Note: the PDK is modified. The flow below ran on IHP SG13G2 with a modified .lib file, in which the cells' delays, pin capacitances and power were randomly rescaled. The results are therefore not those of the original IHP SG13G2. The other PDK files (.lef, .gds, wire RC) are unchanged.

File: config.mk
export PLATFORM = ihp-sg13g2
export DESIGN_NAME = fx_match_pipe
export DESIGN_NICKNAME = d
export VERILOG_FILES = /design/src/rtl/fx_pkg.sv /design/src/rtl/fx_pipe_reg.sv /design/src/rtl/fx_match_pipe.sv
export SDC_FILE = /design/constraint.sdc
export NUM_CORES = 1
export LEC_CHECK = 0
export BUFFER_PORTS_ARGS = -buffer_cell sg13g2_buf_2
export CELL_PAD_IN_SITES_DETAIL_PLACEMENT = 2
export CELL_PAD_IN_SITES_GLOBAL_PLACEMENT = 2
export CORE_ASPECT_RATIO = 1.75
export CORE_UTILIZATION = 38
export CTS_CLUSTER_DIAMETER = 80
export CTS_CLUSTER_SIZE = 8
export DETAILED_ROUTE_END_ITERATION = 10
export LIB_FILES = /design/modified/sg13g2_stdcell_typ_1p20V_25C.lib
export PLACE_DENSITY_LB_ADDON = 0.12
export SLEW_MARGIN = 20
export SYNTH_ARGS = -nofsm -noshare
export SYNTH_HDL_FRONTEND = slang
export SYNTH_SLANG_ARGS = --single-unit
File: constraint.sdc
create_clock -name clk -period 1.4 [get_ports clk]
set_clock_uncertainty 0.1 [all_clocks]
set_input_delay 0.28 -clock clk [delete_from_list [all_inputs] [get_ports clk]]
set_output_delay 0.28 -clock clk [all_outputs]
set_load 0.005 [all_outputs]
File: src/rtl/fx_pkg.sv
// Shared constants and helpers for the fixed-point format-match pipeline.
package fx_pkg;

  localparam int ROUND_TRUNC   = 0;
  localparam int ROUND_HALF_UP = 1;
  localparam int SAT_WRAP      = 0;
  localparam int SAT_CLAMP     = 1;

  // Largest value representable in a w-bit signed word.
  function automatic longint fx_max(input int w);
    return (longint'(1) <<< (w - 1)) - 1;
  endfunction

  // Smallest value representable in a w-bit signed word.
  function automatic longint fx_min(input int w);
    return -(longint'(1) <<< (w - 1));
  endfunction

  // Intermediate width: input plus left-shift headroom plus one guard bit for rounding.
  function automatic int fx_w_int(input int in_w, input int shift);
    return in_w + ((shift > 0) ? shift : 0) + 1;
  endfunction

endpackage

File: src/rtl/fx_pipe_reg.sv
// One elastic register slice: accepts new data whenever it is empty or its contents move on.
module fx_pipe_reg #(
  parameter int W = 8
) (
  input  logic         clk,
  input  logic         rst,
  input  logic         valid_i,
  input  logic [W-1:0] data_i,
  input  logic         ready_i,
  output logic         load_o,
  output logic         valid_o,
  output logic [W-1:0] data_o
);

  logic         valid_q, valid_d;
  logic [W-1:0] data_q,  data_d;

  assign load_o = !valid_q || ready_i;

  always_comb begin
    valid_d = valid_q;
    data_d  = data_q;
    if (load_o) begin
      valid_d = valid_i;
      // Data only moves with a real sample so the output holds its last value when idle.
      if (valid_i) data_d = data_i;
    end
  end

  always_ff @(posedge clk) begin
    if (rst) begin
      valid_q <= 1'b0;
      data_q  <= '0;
    end else begin
      valid_q <= valid_d;
      data_q  <= data_d;
    end
  end

  assign valid_o = valid_q;
  assign data_o  = data_q;

endmodule

File: src/rtl/fx_match_pipe.sv
// Two-stage fixed-point re-alignment (align/round, then overflow saturate/wrap) with
// valid/ready flow control and a saturating overflow event counter.
module fx_match_pipe
  import fx_pkg::*;
#(
  parameter int IN_W       = 14,
  parameter int IN_FRAC    = 10,
  parameter int OUT_W      = 12,
  parameter int OUT_FRAC   = 12,
  parameter int ROUND_MODE = 0,
  parameter int SAT_EN     = 1,
  parameter int CNT_W      = 16
) (
  input  logic             clk,
  input  logic             rst,
  input  logic [IN_W-1:0]  i_data,
  input  logic             i_valid,
  output logic             o_ready,
  output logic [OUT_W-1:0] o_data,
  output logic             o_valid,
  input  logic             i_ready,
  output logic             o_ovf,
  output logic [CNT_W-1:0] o_ovf_cnt,
  input  logic             i_cnt_clr
);

  localparam int SHIFT   = OUT_FRAC - IN_FRAC;
  localparam int W_INT   = fx_w_int(IN_W, SHIFT);
  localparam int LSH     = (SHIFT > 0) ? SHIFT : 0;
  localparam int K       = (SHIFT < 0) ? -SHIFT : 0;
  localparam int RND_BIT = (K > 0) ? K - 1 : 0;
  localparam int HALF_I  = (ROUND_MODE == ROUND_HALF_UP && K > 0) ? (1 << RND_BIT) : 0;
  localparam int CW      = (W_INT > OUT_W) ? W_INT : OUT_W;

  localparam logic signed [CW-1:0] MAX_C   = CW'(fx_max(OUT_W));
  localparam logic signed [CW-1:0] MIN_C   = CW'(fx_min(OUT_W));
  localparam logic [OUT_W-1:0]     OUT_MAX = {1'b0, {(OUT_W-1){1'b1}}};
  localparam logic [OUT_W-1:0]     OUT_MIN = {1'b1, {(OUT_W-1){1'b0}}};

  function automatic logic signed [W_INT-1:0] align_round(input logic signed [IN_W-1:0] x);
    logic signed [W_INT-1:0] ext;
    ext = W_INT'(x);
    if (SHIFT >= 0) return ext <<< LSH;
    ext = ext + W_INT'(HALF_I);
    return ext >>> K;
  endfunction

  // Returns {ovf, data}; ovf is reported identically in clamp and wrap modes.
  function automatic logic [OUT_W:0] quantize(input logic signed [W_INT-1:0] a);
    logic signed [CW-1:0] w;
    logic                 ovf;
    logic [OUT_W-1:0]     d;
    w   = CW'(a);
    ovf = (w > MAX_C) || (w < MIN_C);
    d   = w[OUT_W-1:0];
    if (ovf && SAT_EN == SAT_CLAMP) d = w[CW-1] ? OUT_MIN : OUT_MAX;
    return {ovf, d};
  endfunction

  logic signed [W_INT-1:0] align_p0;
  logic signed [W_INT-1:0] data_p1;
  logic                    vld_p1, load_p1;
  logic [OUT_W:0]          quant_p1;
  logic [OUT_W:0]          data_p2;
  logic                    vld_p2, load_p2;
  logic [CNT_W-1:0]        cnt_q, cnt_d;

  assign align_p0 = align_round(signed'(i_data));

  // ---- stage 1: aligned / rounded sample ----
  fx_pipe_reg #(.W(W_INT)) u_s1 (
    .clk     (clk),
    .rst     (rst),
    .valid_i (i_valid),
    .data_i  (align_p0),
    .ready_i (load_p2),
    .load_o  (load_p1),
    .valid_o (vld_p1),
    .data_o  (data_p1)
  );

  assign quant_p1 = quantize(data_p1);

  // ---- stage 2: overflow-resolved output word ----
  fx_pipe_reg #(.W(OUT_W + 1)) u_s2 (
    .clk     (clk),
    .rst     (rst),
    .valid_i (vld_p1),
    .data_i  (quant_p1),
    .ready_i (i_ready),
    .load_o  (load_p2),
    .valid_o (vld_p2),
    .data_o  (data_p2)
  );

  assign o_ready = load_p1;
  assign o_valid = vld_p2;
  assign o_data  = data_p2[OUT_W-1:0];
  assign o_ovf   = data_p2[OUT_W];

  always_comb begin
    cnt_d = cnt_q;
    if (i_cnt_clr)
      cnt_d = '0;
    else if (o_valid && i_ready && o_ovf && cnt_q != '1)
      cnt_d = cnt_q + CNT_W'(1);
  end

  always_ff @(posedge clk) begin
    if (rst) cnt_q <= '0;
    else     cnt_q <= cnt_d;
  end

  assign o_ovf_cnt = cnt_q;

endmodule
File: ihp-sg13g2_excerpts/config.mk
# Excerpt of ihp-sg13g2/config.mk
# The design's config.mk overrides what is set with ?=.
export DONT_USE_CELLS += \
sg13g2_lgcp_1 \
sg13g2_sighold \
sg13g2_slgcp_1 \
sg13g2_dfrbp_2
export MIN_ROUTING_LAYER    ?= Metal2
export MAX_ROUTING_LAYER    ?= Metal5
File: ihp-sg13g2_excerpts/tech.lef
# Excerpt of ihp-sg13g2/lef/sg13g2_tech.lef
LAYER Metal2
  TYPE ROUTING ;
  DIRECTION VERTICAL ;
  PITCH 0.48 ;
  WIDTH 0.20 ;
END Metal2
LAYER Metal3
  TYPE ROUTING ;
  DIRECTION HORIZONTAL ;
  PITCH 0.42 ;
  WIDTH 0.20 ;
END Metal3
LAYER Metal4
  TYPE ROUTING ;
  DIRECTION VERTICAL ;
  PITCH 0.48 ;
  WIDTH 0.20 ;
END Metal4
LAYER Metal5
  TYPE ROUTING ;
  DIRECTION HORIZONTAL ;
  PITCH 0.42 ;
  WIDTH 0.20 ;
END Metal5
# Excerpt of ihp-sg13g2/lef/sg13g2_stdcell.lef
SITE CoreSite
  CLASS CORE ;
  SIZE 0.48 BY 3.78 ;
END CoreSite
File: ihp-sg13g2_excerpts/setRC.tcl
# Excerpt of ihp-sg13g2/setRC.tcl
# kohm/um and pF/um, for estimates until the routed wires are extracted.
set_layer_rc -layer Metal2 -resistance 2.53519E-03 -capacitance 1.69121E-04
set_layer_rc -layer Metal3 -resistance 1.54329E-03 -capacitance 1.82832E-04
set_layer_rc -layer Metal4 -resistance 6.31424E-04 -capacitance 1.66454E-04
set_layer_rc -layer Metal5 -resistance 6.84051E-04 -capacitance 8.57431E-05
set_wire_rc -signal -resistance 2.07259E-03 -capacitance 1.73072E-04
set_wire_rc -clock -resistance 2.48603E-03 -capacitance 1.44812E-04
File: ihp-sg13g2_excerpts/modified/cells.lib
/* modified .lib (not the original values) */
/* An excerpt, not the whole library; the values are the modified ones that the flow read. It holds,
   for a selection of cell families, the type with the most total area after synthesis of run 1. It
   also covers part of the worst setup path after synthesis of run 1. Delay tables are given for
   some arcs of that path, cut to the rows and columns near its slews and loads. The other tables
   are samples, cut to their first index points. Other cells, attributes and tables are omitted. */
/* /design/modified/sg13g2_stdcell_typ_1p20V_25C.lib (modified) */
library (sg13g2_stdcell_typ_1p20V_25C) {
  delay_model : table_lookup;
  capacitive_load_unit (1,pf);
  leakage_power_unit : "1pW";
  time_unit : "1ns";
  voltage_unit : "1V";
  nom_voltage : 1.2;
  power_lut_template (POWER_7x7ds1) {
    variable_1 : input_transition_time;
    variable_2 : total_output_net_capacitance;
  }
  lu_table_template (TIMING_DELAY_7x7ds1) {
    variable_1 : input_net_transition;
    variable_2 : total_output_net_capacitance;
  }
  power_lut_template (passive_POWER_7x1ds1) {
    variable_1 : input_transition_time;
  }
  cell (sg13g2_a21oi_1) {
    area : 9.072;
    cell_leakage_power : 72.1205;
    pin (Y) {
      direction : "output";
      function : "!((A1*A2)+B1)";
      timing () {
        related_pin : "A1";
        timing_sense : negative_unate;
        timing_type : combinational;
        cell_fall (TIMING_DELAY_7x7ds1) {
          index_1 ("0.0186, 0.0966, 0.174");
          index_2 ("0.001, 0.0234");
          values ( \
            "0.0375128, 0.127563", \
            "0.065201, 0.167473", \
            "0.082523, 0.202574" \
          );
        }
      }
      internal_power () {
        related_pin : "B1";
        rise_power (POWER_7x7ds1) {
          index_1 ("0.0186, 0.0966");
          index_2 ("0.001, 0.0234");
          values ( \
            "0.00257959, 0.00309428", \
            "0.00251122, 0.00280801" \
          );
        }
      }
    }
    pin (A1) {
      direction : "input";
      capacitance : 0.00229058;
      rise_capacitance : 0.0022693;
      fall_capacitance : 0.00231186;
    }
    pin (A2) {
      direction : "input";
      capacitance : 0.00231761;
      rise_capacitance : 0.00235282;
      fall_capacitance : 0.0022824;
    }
    pin (B1) {
      direction : "input";
      capacitance : 0.0021875;
      rise_capacitance : 0.00224109;
      fall_capacitance : 0.00213392;
    }
  }
  cell (sg13g2_and2_1) {
    area : 9.072;
    cell_leakage_power : 78.4377;
    pin (X) {
      direction : "output";
      function : "(A*B)";
      timing () {
        related_pin : "B";
        timing_sense : positive_unate;
        timing_type : combinational;
        cell_fall (TIMING_DELAY_7x7ds1) {
          index_1 ("0.0186, 0.0966");
          index_2 ("0.001, 0.0234");
          values ( \
            "0.058987, 0.113246", \
            "0.0934713, 0.148816" \
          );
        }
      }
    }
    pin (A) {
      direction : "input";
      capacitance : 0.00249171;
      rise_capacitance : 0.00249348;
      fall_capacitance : 0.00248993;
    }
    pin (B) {
      direction : "input";
      capacitance : 0.0024854;
      rise_capacitance : 0.00253771;
      fall_capacitance : 0.00243309;
    }
  }
  cell (sg13g2_buf_1) {
    area : 7.2576;
    cell_leakage_power : 70.6029;
    pin (X) {
      direction : "output";
      function : "A";
      timing () {
        related_pin : "A";
        timing_sense : positive_unate;
        timing_type : combinational;
        cell_fall (TIMING_DELAY_7x7ds1) {
          index_1 ("0.0186, 0.0966, 0.174");
          index_2 ("0.001, 0.0234, 0.039, 0.0648");
          values ( \
            "0.0495364, 0.101418, 0.134208, 0.188158", \
            "0.0803524, 0.133608, 0.16646, 0.220453", \
            "0.0990957, 0.153656, 0.186611, 0.240748" \
          );
        }
      }
    }
    pin (A) {
      direction : "input";
      capacitance : 0.00215022;
      rise_capacitance : 0.00217809;
      fall_capacitance : 0.00212235;
    }
  }
  cell (sg13g2_dfrbpq_1) {
    area : 48.9888;
    cell_leakage_power : 280.784;
    pin (Q) {
      direction : "output";
      function : "IQ";
      timing () {
        related_pin : "CLK";
        timing_sense : non_unate;
        timing_type : rising_edge;
        cell_rise (TIMING_DELAY_7x7ds1) {
          index_1 ("0.0186, 0.0966");
          index_2 ("0.001, 0.0234");
          values ( \
            "0.118797, 0.168383", \
            "0.147351, 0.197374" \
          );
        }
      }
    }
    pin (CLK) {
      direction : "input";
      capacitance : 0.00188338;
      rise_capacitance : 0.00201916;
      fall_capacitance : 0.00172498;
      internal_power () {
        rise_power (passive_POWER_7x1ds1) {
          index_1 ("0.0186, 0.0966");
          values ( \
            "0.0110468, 0.0106605" \
          );
        }
      }
    }
    pin (D) {
      direction : "input";
      capacitance : 0.000965342;
      rise_capacitance : 0.00095848;
      fall_capacitance : 0.00097221;
    }
    pin (RESET_B) {
      direction : "input";
      capacitance : 0.00345893;
      rise_capacitance : 0.00346568;
      fall_capacitance : 0.0034533;
    }
    ff (IQ,IQN) {
      clear : "RESET_B'";
      clocked_on : "CLK";
      next_state : "D";
    }
  }
  cell (sg13g2_inv_1) {
    area : 5.4432;
    cell_leakage_power : 68.6735;
    pin (Y) {
      direction : "output";
      function : "!(A)";
      timing () {
        related_pin : "A";
        timing_sense : negative_unate;
        timing_type : combinational;
        cell_rise (TIMING_DELAY_7x7ds1) {
          index_1 ("0.0186, 0.0966, 0.174");
          index_2 ("0.001, 0.0234, 0.039");
          values ( \
            "0.0164518, 0.0679175, 0.10251", \
            "0.0318667, 0.101903, 0.137874", \
            "0.0395674, 0.128824, 0.16899" \
          );
        }
      }
    }
    pin (A) {
      direction : "input";
      capacitance : 0.00295347;
      rise_capacitance : 0.00300678;
      fall_capacitance : 0.00290018;
    }
  }
  cell (sg13g2_mux2_1) {
    area : 18.144;
    cell_leakage_power : 179.827;
    pin (X) {
      direction : "output";
      function : "(!S*A0)+(S*A1)";
      timing () {
        related_pin : "A0";
        timing_sense : positive_unate;
        timing_type : combinational;
        cell_rise (TIMING_DELAY_7x7ds1) {
          index_1 ("0.0186, 0.0966");
          index_2 ("0.001, 0.0234, 0.039");
          values ( \
            "0.0590995, 0.111927, 0.145133", \
            "0.0856657, 0.138743, 0.172021" \
          );
        }
      }
    }
    pin (A0) {
      direction : "input";
      capacitance : 0.00233566;
      rise_capacitance : 0.00237133;
      fall_capacitance : 0.00229999;
    }
    pin (A1) {
      direction : "input";
      capacitance : 0.00242307;
      rise_capacitance : 0.0024586;
      fall_capacitance : 0.00238755;
    }
    pin (S) {
      direction : "input";
      capacitance : 0.00424226;
      rise_capacitance : 0.00428114;
      fall_capacitance : 0.00420339;
    }
  }
  cell (sg13g2_nand2_1) {
    area : 7.2576;
    cell_leakage_power : 43.0602;
    pin (Y) {
      direction : "output";
      function : "!(A*B)";
      timing () {
        related_pin : "B";
        timing_sense : negative_unate;
        timing_type : combinational;
        cell_rise (TIMING_DELAY_7x7ds1) {
          index_1 ("0.0186, 0.0966");
          index_2 ("0.001, 0.0234");
          values ( \
            "0.019065, 0.0649706", \
            "0.0376104, 0.0961006" \
          );
        }
      }
      internal_power () {
        related_pin : "B";
        rise_power (POWER_7x7ds1) {
          index_1 ("0.0186, 0.0966");
          index_2 ("0.001, 0.0234, 0.039");
          values ( \
            "0.00234014, 0.00251714, 0.00248753", \
            "0.00215713, 0.00235383, 0.00236007" \
          );
        }
      }
    }
    pin (A) {
      direction : "input";
      capacitance : 0.00268391;
      rise_capacitance : 0.00272271;
      fall_capacitance : 0.00264512;
    }
    pin (B) {
      direction : "input";
      capacitance : 0.00276965;
      rise_capacitance : 0.00287931;
      fall_capacitance : 0.00265999;
    }
  }
  cell (sg13g2_nand3b_1) {
    area : 12.7008;
    pin (Y) {
      direction : "output";
      function : "!(!A_N*B*C)";
      timing () {
        related_pin : "A_N";
        timing_sense : positive_unate;
        timing_type : combinational;
        cell_fall (TIMING_DELAY_7x7ds1) {
          index_1 ("0.0186, 0.0966, 0.174");
          index_2 ("0.001, 0.0234");
          values ( \
            "0.0548266, 0.154121", \
            "0.0775505, 0.176859", \
            "0.091535, 0.190896" \
          );
        }
      }
    }
    pin (A_N) {
      direction : "input";
      capacitance : 0.00206698;
      rise_capacitance : 0.00209484;
      fall_capacitance : 0.00203911;
    }
    pin (B) {
      direction : "input";
      capacitance : 0.00276497;
      rise_capacitance : 0.00286327;
      fall_capacitance : 0.00266666;
    }
    pin (C) {
      direction : "input";
      capacitance : 0.00278055;
      rise_capacitance : 0.00289337;
      fall_capacitance : 0.00266773;
    }
  }
  cell (sg13g2_nor2_1) {
    area : 7.2576;
    cell_leakage_power : 45.6079;
    pin (Y) {
      direction : "output";
      function : "!(A+B)";
      timing () {
        related_pin : "A";
        timing_sense : negative_unate;
        timing_type : combinational;
        cell_rise (TIMING_DELAY_7x7ds1) {
          index_1 ("0.0186, 0.0966, 0.174");
          index_2 ("0.001, 0.0234");
          values ( \
            "0.0377531, 0.155625", \
            "0.0590495, 0.183636", \
            "0.0706212, 0.208076" \
          );
        }
      }
    }
    pin (A) {
      direction : "input";
      capacitance : 0.00206766;
      rise_capacitance : 0.00204828;
      fall_capacitance : 0.00208704;
    }
    pin (B) {
      direction : "input";
      capacitance : 0.00198496;
      rise_capacitance : 0.00203508;
      fall_capacitance : 0.00193483;
    }
  }
  cell (sg13g2_o21ai_1) {
    area : 9.072;
    cell_leakage_power : 74.7176;
    pin (Y) {
      direction : "output";
      function : "!((A1+A2)*B1)";
      timing () {
        related_pin : "A1";
        timing_sense : negative_unate;
        timing_type : combinational;
        cell_rise (TIMING_DELAY_7x7ds1) {
          index_1 ("0.0186, 0.0966, 0.174");
          index_2 ("0.001, 0.0234, 0.039");
          values ( \
            "0.0541416, 0.181138, 0.268097", \
            "0.0772321, 0.207386, 0.294574", \
            "0.092246, 0.22985, 0.317357" \
          );
        }
      }
    }
    pin (A1) {
      direction : "input";
      capacitance : 0.00300068;
      rise_capacitance : 0.00308312;
      fall_capacitance : 0.00291824;
    }
    pin (A2) {
      direction : "input";
      capacitance : 0.00297313;
      rise_capacitance : 0.00313951;
      fall_capacitance : 0.00280676;
    }
    pin (B1) {
      direction : "input";
      capacitance : 0.00285657;
      rise_capacitance : 0.00293666;
      fall_capacitance : 0.00277648;
    }
  }
  cell (sg13g2_or3_1) {
    area : 12.7008;
    cell_leakage_power : 73.1538;
    pin (X) {
      direction : "output";
      function : "(A+B+C)";
      timing () {
        related_pin : "A";
        timing_sense : positive_unate;
        timing_type : combinational;
        cell_rise (TIMING_DELAY_7x7ds1) {
          index_1 ("0.0186, 0.0966");
          index_2 ("0.001, 0.0234");
          values ( \
            "0.045835, 0.0938599", \
            "0.0748638, 0.123169" \
          );
        }
      }
    }
    pin (A) {
      direction : "input";
      capacitance : 0.00199756;
      rise_capacitance : 0.0020057;
      fall_capacitance : 0.00198942;
    }
    pin (B) {
      direction : "input";
      capacitance : 0.00194628;
      rise_capacitance : 0.00197457;
      fall_capacitance : 0.00191798;
    }
    pin (C) {
      direction : "input";
      capacitance : 0.00185037;
      rise_capacitance : 0.00192453;
      fall_capacitance : 0.00177622;
    }
  }
  cell (sg13g2_tiehi) {
    area : 7.2576;
    cell_leakage_power : 49.3562;
    pin (L_HI) {
      direction : "output";
      function : "1";
    }
  }
}
(results with the modified .lib)
==> Cells and area after synthesis of run 1, for the excerpt's cell types <==
{ "synth_cells_by_type": {"columns": ["cell_type", "count", "total_area_um2"], "rows": [
  ["dfrbpq_1", 44, 2155.5],
  ["nand2_1", 44, 319.3],
  ["a21oi_1", 33, 299.4],
  ["o21ai_1", 20, 181.4],
  ["nor2_1", 17, 123.4],
  ["or3_1", 6, 76.2],
  ["buf_1", 8, 58.1],
  ["and2_1", 5, 45.4],
  ["inv_1", 5, 27.2],
  ["mux2_1", 1, 18.1],
  ["nand3b_1", 1, 12.7],
  ["tiehi", 1, 7.3],
  ["types not in the excerpt (14)", 42, 459.0],
  ["total", 227, 3783.0]
]} }

==> Slew, load and delay along the worst setup path after synthesis of run 1 <==
OpenSTA, ideal clock, no wires.
{ "synth_launch": {"path_kind": "input to register", "port_arrival_ns": 0.2800} }
{ "synth_path_arcs": {"columns": ["cell_type", "pins", "edge_in_out", "input_slew_ns", "fanout", "load_pF", "cell_delay_ns"], "rows": [
  ["nand3b_1", "A_N -> Y", "fall -> fall", 0.0000, 4, 0.0124, 0.0998],
  ["and2_1", "B -> X", "fall -> fall", 0.0931, 1, 0.0021, 0.0947],
  ["buf_1", "A -> X", "fall -> fall", 0.0198, 5, 0.0128, 0.0773],
  ["buf_1", "A -> X", "fall -> fall", 0.0458, 10, 0.0266, 0.1194],
  ["nand2_1", "B -> Y", "fall -> rise", 0.0842, 1, 0.0023, 0.0378],
  ["a21oi_1", "A1 -> Y", "rise -> fall", 0.0261, 1, 0.0010, 0.0401]
]} }
{ "synth_capture": {"arrival_time_ns": 0.7491, "required_ns": 1.2071, "path_slack_ns": 0.4580} }

(results with the modified .lib)
==> flow_metrics.py, run 1 <==
metrics = {
    "status": {
        "status": "finished, final reports clean",
    },
    "clock_tree": {
        "cts-hold-fix-buffers": 0,
        "clkLatencyLatePin_ps": 210,
        "htree_levels": 3,
        "cts_root_buf": "buf_4",
        "clockBufferDepth": 2,
        "cts_tree": "built",
        "ctsResizeCount": 0,
        "cts-buffers-inserted": 9,
        "cts_sinks": 44,
        "cts_setup_buffers": 0,
        "cts.clk_slew.worst_paths_ps": 40,
    },
    "global_route": {
        "grt_max_degree": 9,
        "grt_pass1_vias": 2034,
        "grt_use_total_pct": 6.47,
        "grt_pass1_wl_mm": 13.1,
        "grt_overflow": 0,
        "antenna_found_initial": 0,
    },
    "worst_setup_path": {
        "crit_chain": "nand4_1 > nor3_2 > nand4_1 > a221oi_1",
        "critPathMostFrequentCell": "nand4_1",
        "r2r-start": "o_ovf_cnt[0]",
        "rr_worst_depth": 4,
        "critPathSlowestCell": "nor3_2",
        "r2r-end": "o_ovf_cnt[14]",
        "cpLargestDelayFamily": "simple AND/OR/NAND/NOR gates",
        "critPathLaunchType": "flop",
        "cpPeakStageDelay_ps": 230,
        "criticalPathCategory": "flop to flop",
        "cp.arrival_ps": 1080,
        "cp.required_ps": 1400,
        "worstPathMaxFanout": 7,
        "end_kind": "flop",
        "rrSetupSlack_ps": 330,
        "worst-path-buf-inv": 0,
    },
    "detailed_routing": {
        "drt-pass1-iter-count": 4,
        "drc": 0,
        "dr_total_vias": 1821,
        "drt-initial-drc-count": 132,
        "via_per_inst": 5.47,
        "wl_mm": 7.92,
        "avgRoutedWirePerCell_um": 23.8,
        "ant_nets": 0,
    },
    "sta": {
        "hold_viol": 0,
        "rsz0062_at_grt": "no",
        "fin_crit_ps": 1070,
        "tns_ps": 0,
        "final-setup-viol-count": 0,
        "worst-slew-pin-transition_ps": 274,
        "timing.final.crit_share_pct": 76.8,
        "fin_ws_ps": 325,
        "drv_fanout": 0,
        "maxSlewViolCount": 0,
        "fmax_mhz": 930,
        "relSlewSlack_pct": 89.1,
    },
    "worst_hold_path": {
        "worstHoldEndpoint": "u_s2.data_o[8]",
        "holdCritPathClass": "flop to flop",
        "worstHoldPathCells": 2,
        "hp-start": "u_s2.data_o[8]",
    },
    "layout": {
        "drive_above_1_share_pct": 18.3,
        "final_nets": 350,
        "final_cells": 333,
        "antenna_cells": 0,
        "postLayoutCoreUtil_pct": 48.9,
        "nFillCells": 655,
        "area.growth.synth_to_final_pct": 24.3,
    },
    "flow_run": {
        "cap_violations": 0,
    },
    "floorplan": {
        "start_util_pct": 39.3,
        "die_w_um": 110,
        "io_pins": 50,
        "placementRows": 34,
        "tap_cells": 0,
        "die_h_um": 167,
        "core_area_mm2": 0.00962,
        "dieArea_mm2": 0.0184,
    },
    "logic_synthesis": {
        "ys_seq_area_share_pct": 57.0,
        "syn_inst": 227,
        "syn_area_mm2": 0.00378,
        "synthDistinctLibCells": 26,
        "yosys_warnings": 1,
        "synth_area_per_cell_um2": 16.7,
        "ys_ff_latch": 44,
    },
    "pwr": {
        "leakage_nw": 252,
        "power_density_mw_per_mm2": 512,
        "vdd_drop_max_uv": 5810,
    },
    "placement": {
        "port_buffers": 49,
        "place_congestion": 0.481,
        "dp.cells": 320,
        "hpwl_mm": 6.33,
        "pre_cts_slack_ps": 258,
    },
}
==> cell families after synthesis <==
family	count (synthesis)	synth area share, %
and+or+nand+nor	112	26.5
muxes	1	0.480
buffers and inverters	15	2.73
DFF	44	57.0
other	1	0.192
AOI/OAI and AO/OA	54	13.1
==> routing by layer <==
layer,track usage [%],routed length [µm],vias to the layer above
Metal5,0,0,-
Metal3,7.87,2770,12
Metal4,0.0772,52,0
Metal1,-,-,989
Metal2,19.4,5100,820
==> placed cells by master (no fill, tap or decap), drive strengths merged <==
| cell type | netlist | routed |
|---|---|---|
| a221oi | 1 | 1 |
| a21oi | 33 | 33 |
| buf | 10 | 73 |
| dfrbpq | 44 | 44 |
| o21ai | 20 | 20 |
| nand2 | 44 | 44 |
| nand3 | 7 | 7 |
| nand4 | 7 | 7 |
| nor2b | 4 | 4 |
| nor4 | 4 | 4 |
| and3 | 2 | 2 |
| tiehi | 1 | 44 |
| and2 | 5 | 5 |
| and4 | 2 | 2 |
| nor3 | 10 | 10 |
| inv | 5 | 5 |
| nand3b | 1 | 1 |
| or3 | 6 | 6 |
| nand2b | 1 | 1 |
| nor2 | 17 | 17 |
| or4 | 1 | 1 |
| or2 | 1 | 1 |
| mux2 | 1 | 1 |
==> through the flow <==
stage                     hold slack (ps)  cell area [µm²]  power, mW
final                                 105             4700       2.41
after global routing                 83.5             4700       2.51
after CTS                            97.2             4700       2.43
after detailed placement              103             4540       1.92
after global placement                100             4540       1.92
after floorplan                      97.1             4100       1.86
==> registers in the layout, summed over array words and instances, names as in the netlist <==
signal	count
u_s1.data_o	14
u_s2.data_o	12
u_s2.valid_o	1
u_s1.valid_o	1
o_ovf_cnt	16
==> how the worst max path moves through the flow <==
stage                       from         endpoint  slack, ps  depth (start not counted)
finish              o_ovf_cnt[0]    o_ovf_cnt[14]        330                          4
global route        o_ovf_cnt[0]     o_ovf_cnt[3]        200                          4
CTS                 o_ovf_cnt[0]     o_ovf_cnt[3]        330                          4
detailed placement       i_ready    o_ovf_cnt[14]        260                          5
global placement         i_ready   u_s1.data_o[4]        300                          6
floorplan                i_ready  u_s1.data_o[10]        460                          6
==> Yosys cell counts, drive strengths merged <==
library cell / instances / share of area (%)
a21oi: 33 / 7.9
a221oi: 1 / 0.38
and2: 5 / 1.2
and3: 2 / 0.67
and4: 2 / 0.77
buf: 10 / 2.0
dfrbpq: 44 / 57
inv: 5 / 0.72
mux2: 1 / 0.48
nand2: 44 / 8.4
nand2b: 1 / 0.24
nand3: 7 / 1.7
nand3b: 1 / 0.34
nand4: 7 / 2.0
nor2: 17 / 3.3
nor2b: 4 / 0.96
nor3: 10 / 2.6
nor4: 4 / 1.7
o21ai: 20 / 4.8
or2: 1 / 0.24
or3: 6 / 2.0
or4: 1 / 0.38
tiehi: 1 / 0.19
==> cell type report <==
class                   count  area [µm²]  share of cell area (%)
clock buffers              13         160                    3.40
inverters                   5        27.2                   0.579
multi-input cells         167        1520                    32.3
flip-flops and latches     44        2160                    45.8
tie cells                  44         319                    6.79
repair buffers             60         524                    11.1
==> worst reg2reg max path, stage delays in order, from the launching register on <==
cell and delay (ps):
dfrbpq_1 180, nand4_1 220, nor3_2 230, nand4_1 110, a221oi_1 140
==> power breakdown <==
part	switching [mW]	internal, mW	total [mW]
Sequential	0.0158	1.75	1.77
Clock	0.237	0.267	0.505
Combinational	0.0711	0.0609	0.132
(Power assumes the default switching activity.)
==> inputs of run 2 (changes only) <==
--- a/config.mk
+++ b/config.mk
@@ -9,7 +9,7 @@
 export CELL_PAD_IN_SITES_DETAIL_PLACEMENT = 2
 export CELL_PAD_IN_SITES_GLOBAL_PLACEMENT = 2
 export CORE_ASPECT_RATIO = 1.75
-export CORE_UTILIZATION = 38
+export CORE_UTILIZATION = 35
 export CTS_CLUSTER_DIAMETER = 80
 export CTS_CLUSTER_SIZE = 8
 export DETAILED_ROUTE_END_ITERATION = 10
==> constraint.sdc (replaced) <==
create_clock -name clk -period 1.1 [get_ports clk]
set_clock_uncertainty 0.1 [all_clocks]
set_input_delay 0.22 -clock clk [delete_from_list [all_inputs] [get_ports clk]]
set_output_delay 0.22 -clock clk [all_outputs]
set_load 0.005 [all_outputs]
(results with the modified .lib)
==> run 2 against run 1 <==
  * Die area up 6.3%
  * Via count rose by 0.66%
  * Total power increased by 27%
  * Flip-flop and latch count is the same
  * Clock power increased by 27%
  * Sequential share of layout area shrank 1.2 points
  * Sequential power grew 27%
  * Critical path type unchanged
  * Critical endpoint is now o_ovf_cnt[1]
  * Largest cell class unchanged
  * Largest power group unchanged
==> flow_metrics.py, run 2 (same netlist as run 1, synthesis figures left out) <==
metrics = {
    "detailed_routing": {
        "via_per_inst": 5.25,
        "wl_metal3_mm": 2.91,
        "ant_nets": 0,
        "drt-initial-drc-count": 101,
        "drt-pass1-iter-count": 4,
        "wl_mm": 8.19,
        "drc": 0,
        "avgRoutedWirePerCell_um": 23.5,
        "dr_total_vias": 1833,
        "metal2_length_mm": 5.06,
        "dr_wl_metal4_um": 228,
    },
    "global_route": {
        "grt.metal4_usage_pct": 0,
        "grt_pass1_wl_mm": 13.3,
        "use_metal2_pct": 18.6,
        "antenna_found_initial": 0,
        "grt_pass1_vias": 1999,
        "top_usage_layer": "Metal2",
        "grt_max_degree": 9,
        "grt_overflow": 0,
        "grt_use_total_pct": 6.38,
        "grt_use_metal3_pct": 8.16,
    },
    "worst_setup_path": {
        "criticalPathCategory": "flop to flop",
        "critPathLaunchType": "flop",
        "end_kind": "flop",
        "rrSetupSlack_ps": 120,
        "rr_worst_depth": 5,
        "worstPathMaxFanout": 8,
        "r2r-end": "o_ovf_cnt[1]",
        "cp.arrival_ps": 1010,
        "cp.required_ps": 1120,
        "r2r-start": "o_ovf_cnt[9]",
    },
    "sta": {
        "rsz0062_at_grt": "no",
        "fin_crit_ps": 984,
        "drv_fanout": 0,
        "maxSlewViolCount": 0,
        "tns_ps": 0,
        "hold_slack_ps": 39.6,
        "worst-slew-pin-transition_ps": 252,
        "final-setup-viol-count": 0,
        "relSlewSlack_pct": 89.9,
        "hold_viol": 0,
        "timing.final.crit_share_pct": 89.4,
        "fmax_mhz": 1020,
    },
    "floorplan": {
        "tap_cells": 0,
        "core_area_mm2": 0.0106,
        "io_pins": 50,
        "die_h_um": 173,
        "placementRows": 36,
        "dieArea_mm2": 0.0196,
        "start_util_pct": 35.5,
        "die_w_um": 114,
    },
    "pwr": {
        "leakage_nw": 299,
        "p_total_mw": 3.07,
        "power_frac_seq_pct": 73.5,
        "share_comb_of_total_power_pct": 5.6,
        "power_density_mw_per_mm2": 635,
        "p_int_mw": 2.65,
        "p_clk_share_pct": 21.0,
        "netSwitchingPower_mw": 0.414,
        "power.share.switching_pct": 13.5,
        "vdd_drop_max_uv": 12300,
    },
    "status": {
        "status": "finished, final reports clean",
    },
    "worst_hold_path": {
        "worstHoldEndpoint": "u_s2.valid_o",
        "holdCritPathClass": "input pin to flop",
        "worstHoldPathCells": 2,
        "hp-start": "rst",
    },
    "flow_run": {
        "cap_violations": 0,
    },
    "clock_tree": {
        "cts-hold-fix-buffers": 0,
        "cts_root_buf": "buf_4",
        "clockBufferDepth": 2,
        "cts_sinks": 44,
        "cts_tree": "built",
        "cts.clk_slew.worst_paths_ps": 40,
        "clkLatencyLatePin_ps": 210,
        "cts-buffers-inserted": 9,
        "htree_levels": 3,
    },
    "layout": {
        "area.growth.synth_to_final_pct": 27.5,
        "largest_reg_flops": 16,
        "final_nets": 366,
        "mostFrequentLayoutCell": "buf_2",
        "final_cell_mix": "buf_2 (52), nand2_1 (44), dfrbpq_1 (44), tiehi (44), a21oi_1 (33)",
        "drive_above_1_share_pct": 18.3,
        "antenna_cells": 0,
    },
    "placement": {
        "port_buffers": 49,
        "place_congestion": 0.466,
        "hpwl_mm": 6.66,
    },
}
## run 2: power groups by stage
stage                     clock network (mW)  logic (mW)  registers (mW)
after global placement                     0       0.166            2.28
after detailed placement                   0       0.172            2.28
after CTS                              0.686       0.173            2.25
after global routing                   0.753       0.201            2.25
final                                  0.643       0.170            2.25
after floorplan                            0      0.0940            2.27
## run 2: layout make-up
type / instances / area, µm²
tie: 44 / 319
clock buffer: 13 / 160
inverter: 5 / 27.2
timing repair buffer: 76 / 646
multi-input combinational: 167 / 1520
sequential: 44 / 2160
fill: 738 / 5820
## run 2: layer usage
| layer | vias up | share of wire, % |
|---|---|---|
| Metal2 | 782 | 62 |
| Metal5 | - | 0 |
| Metal3 | 32 | 35 |
| Metal1 | 1019 | - |
| Metal4 | 0 | 2.8 |
## run 2: how the worst max path moves through the flow
stage                            start               to  slack [ps]  cells after the start
after floorplan                i_ready  u_s1.data_o[10]         220                      6
after global placement         i_ready    o_ovf_cnt[14]          70                      5
after detailed placement       i_ready    o_ovf_cnt[14]          10                      5
after CTS                 o_ovf_cnt[1]    o_ovf_cnt[14]          70                      5
after global routing      o_ovf_cnt[1]    o_ovf_cnt[13]          20                      6
final                     o_ovf_cnt[9]     o_ovf_cnt[1]         120                      5
## run 2: worst max-delay path, cell delays in order (launching register included)
cell	delay [ps]
dfrbpq_1	200
nand4_1	180
nor4_2	170
buf_2	120
o21ai_1	50
a21oi_1	50
## run 2: timing repair
action	in CTS	in global routing
setup endpoints to repair	0	2
setup buffers	0	4
resized for setup	0	1
## run 2: stage by stage
stage	area, µm²	cells	util [%]	setup slack, ps
floorplan	4100	270	-	218
global placement	4630	332	43.5	67.2
detailed placement	4630	332	43.5	9.71
CTS	4790	345	45.0	74.5
global route	4820	349	45.3	24.4
finish	4820	349	45.3	116
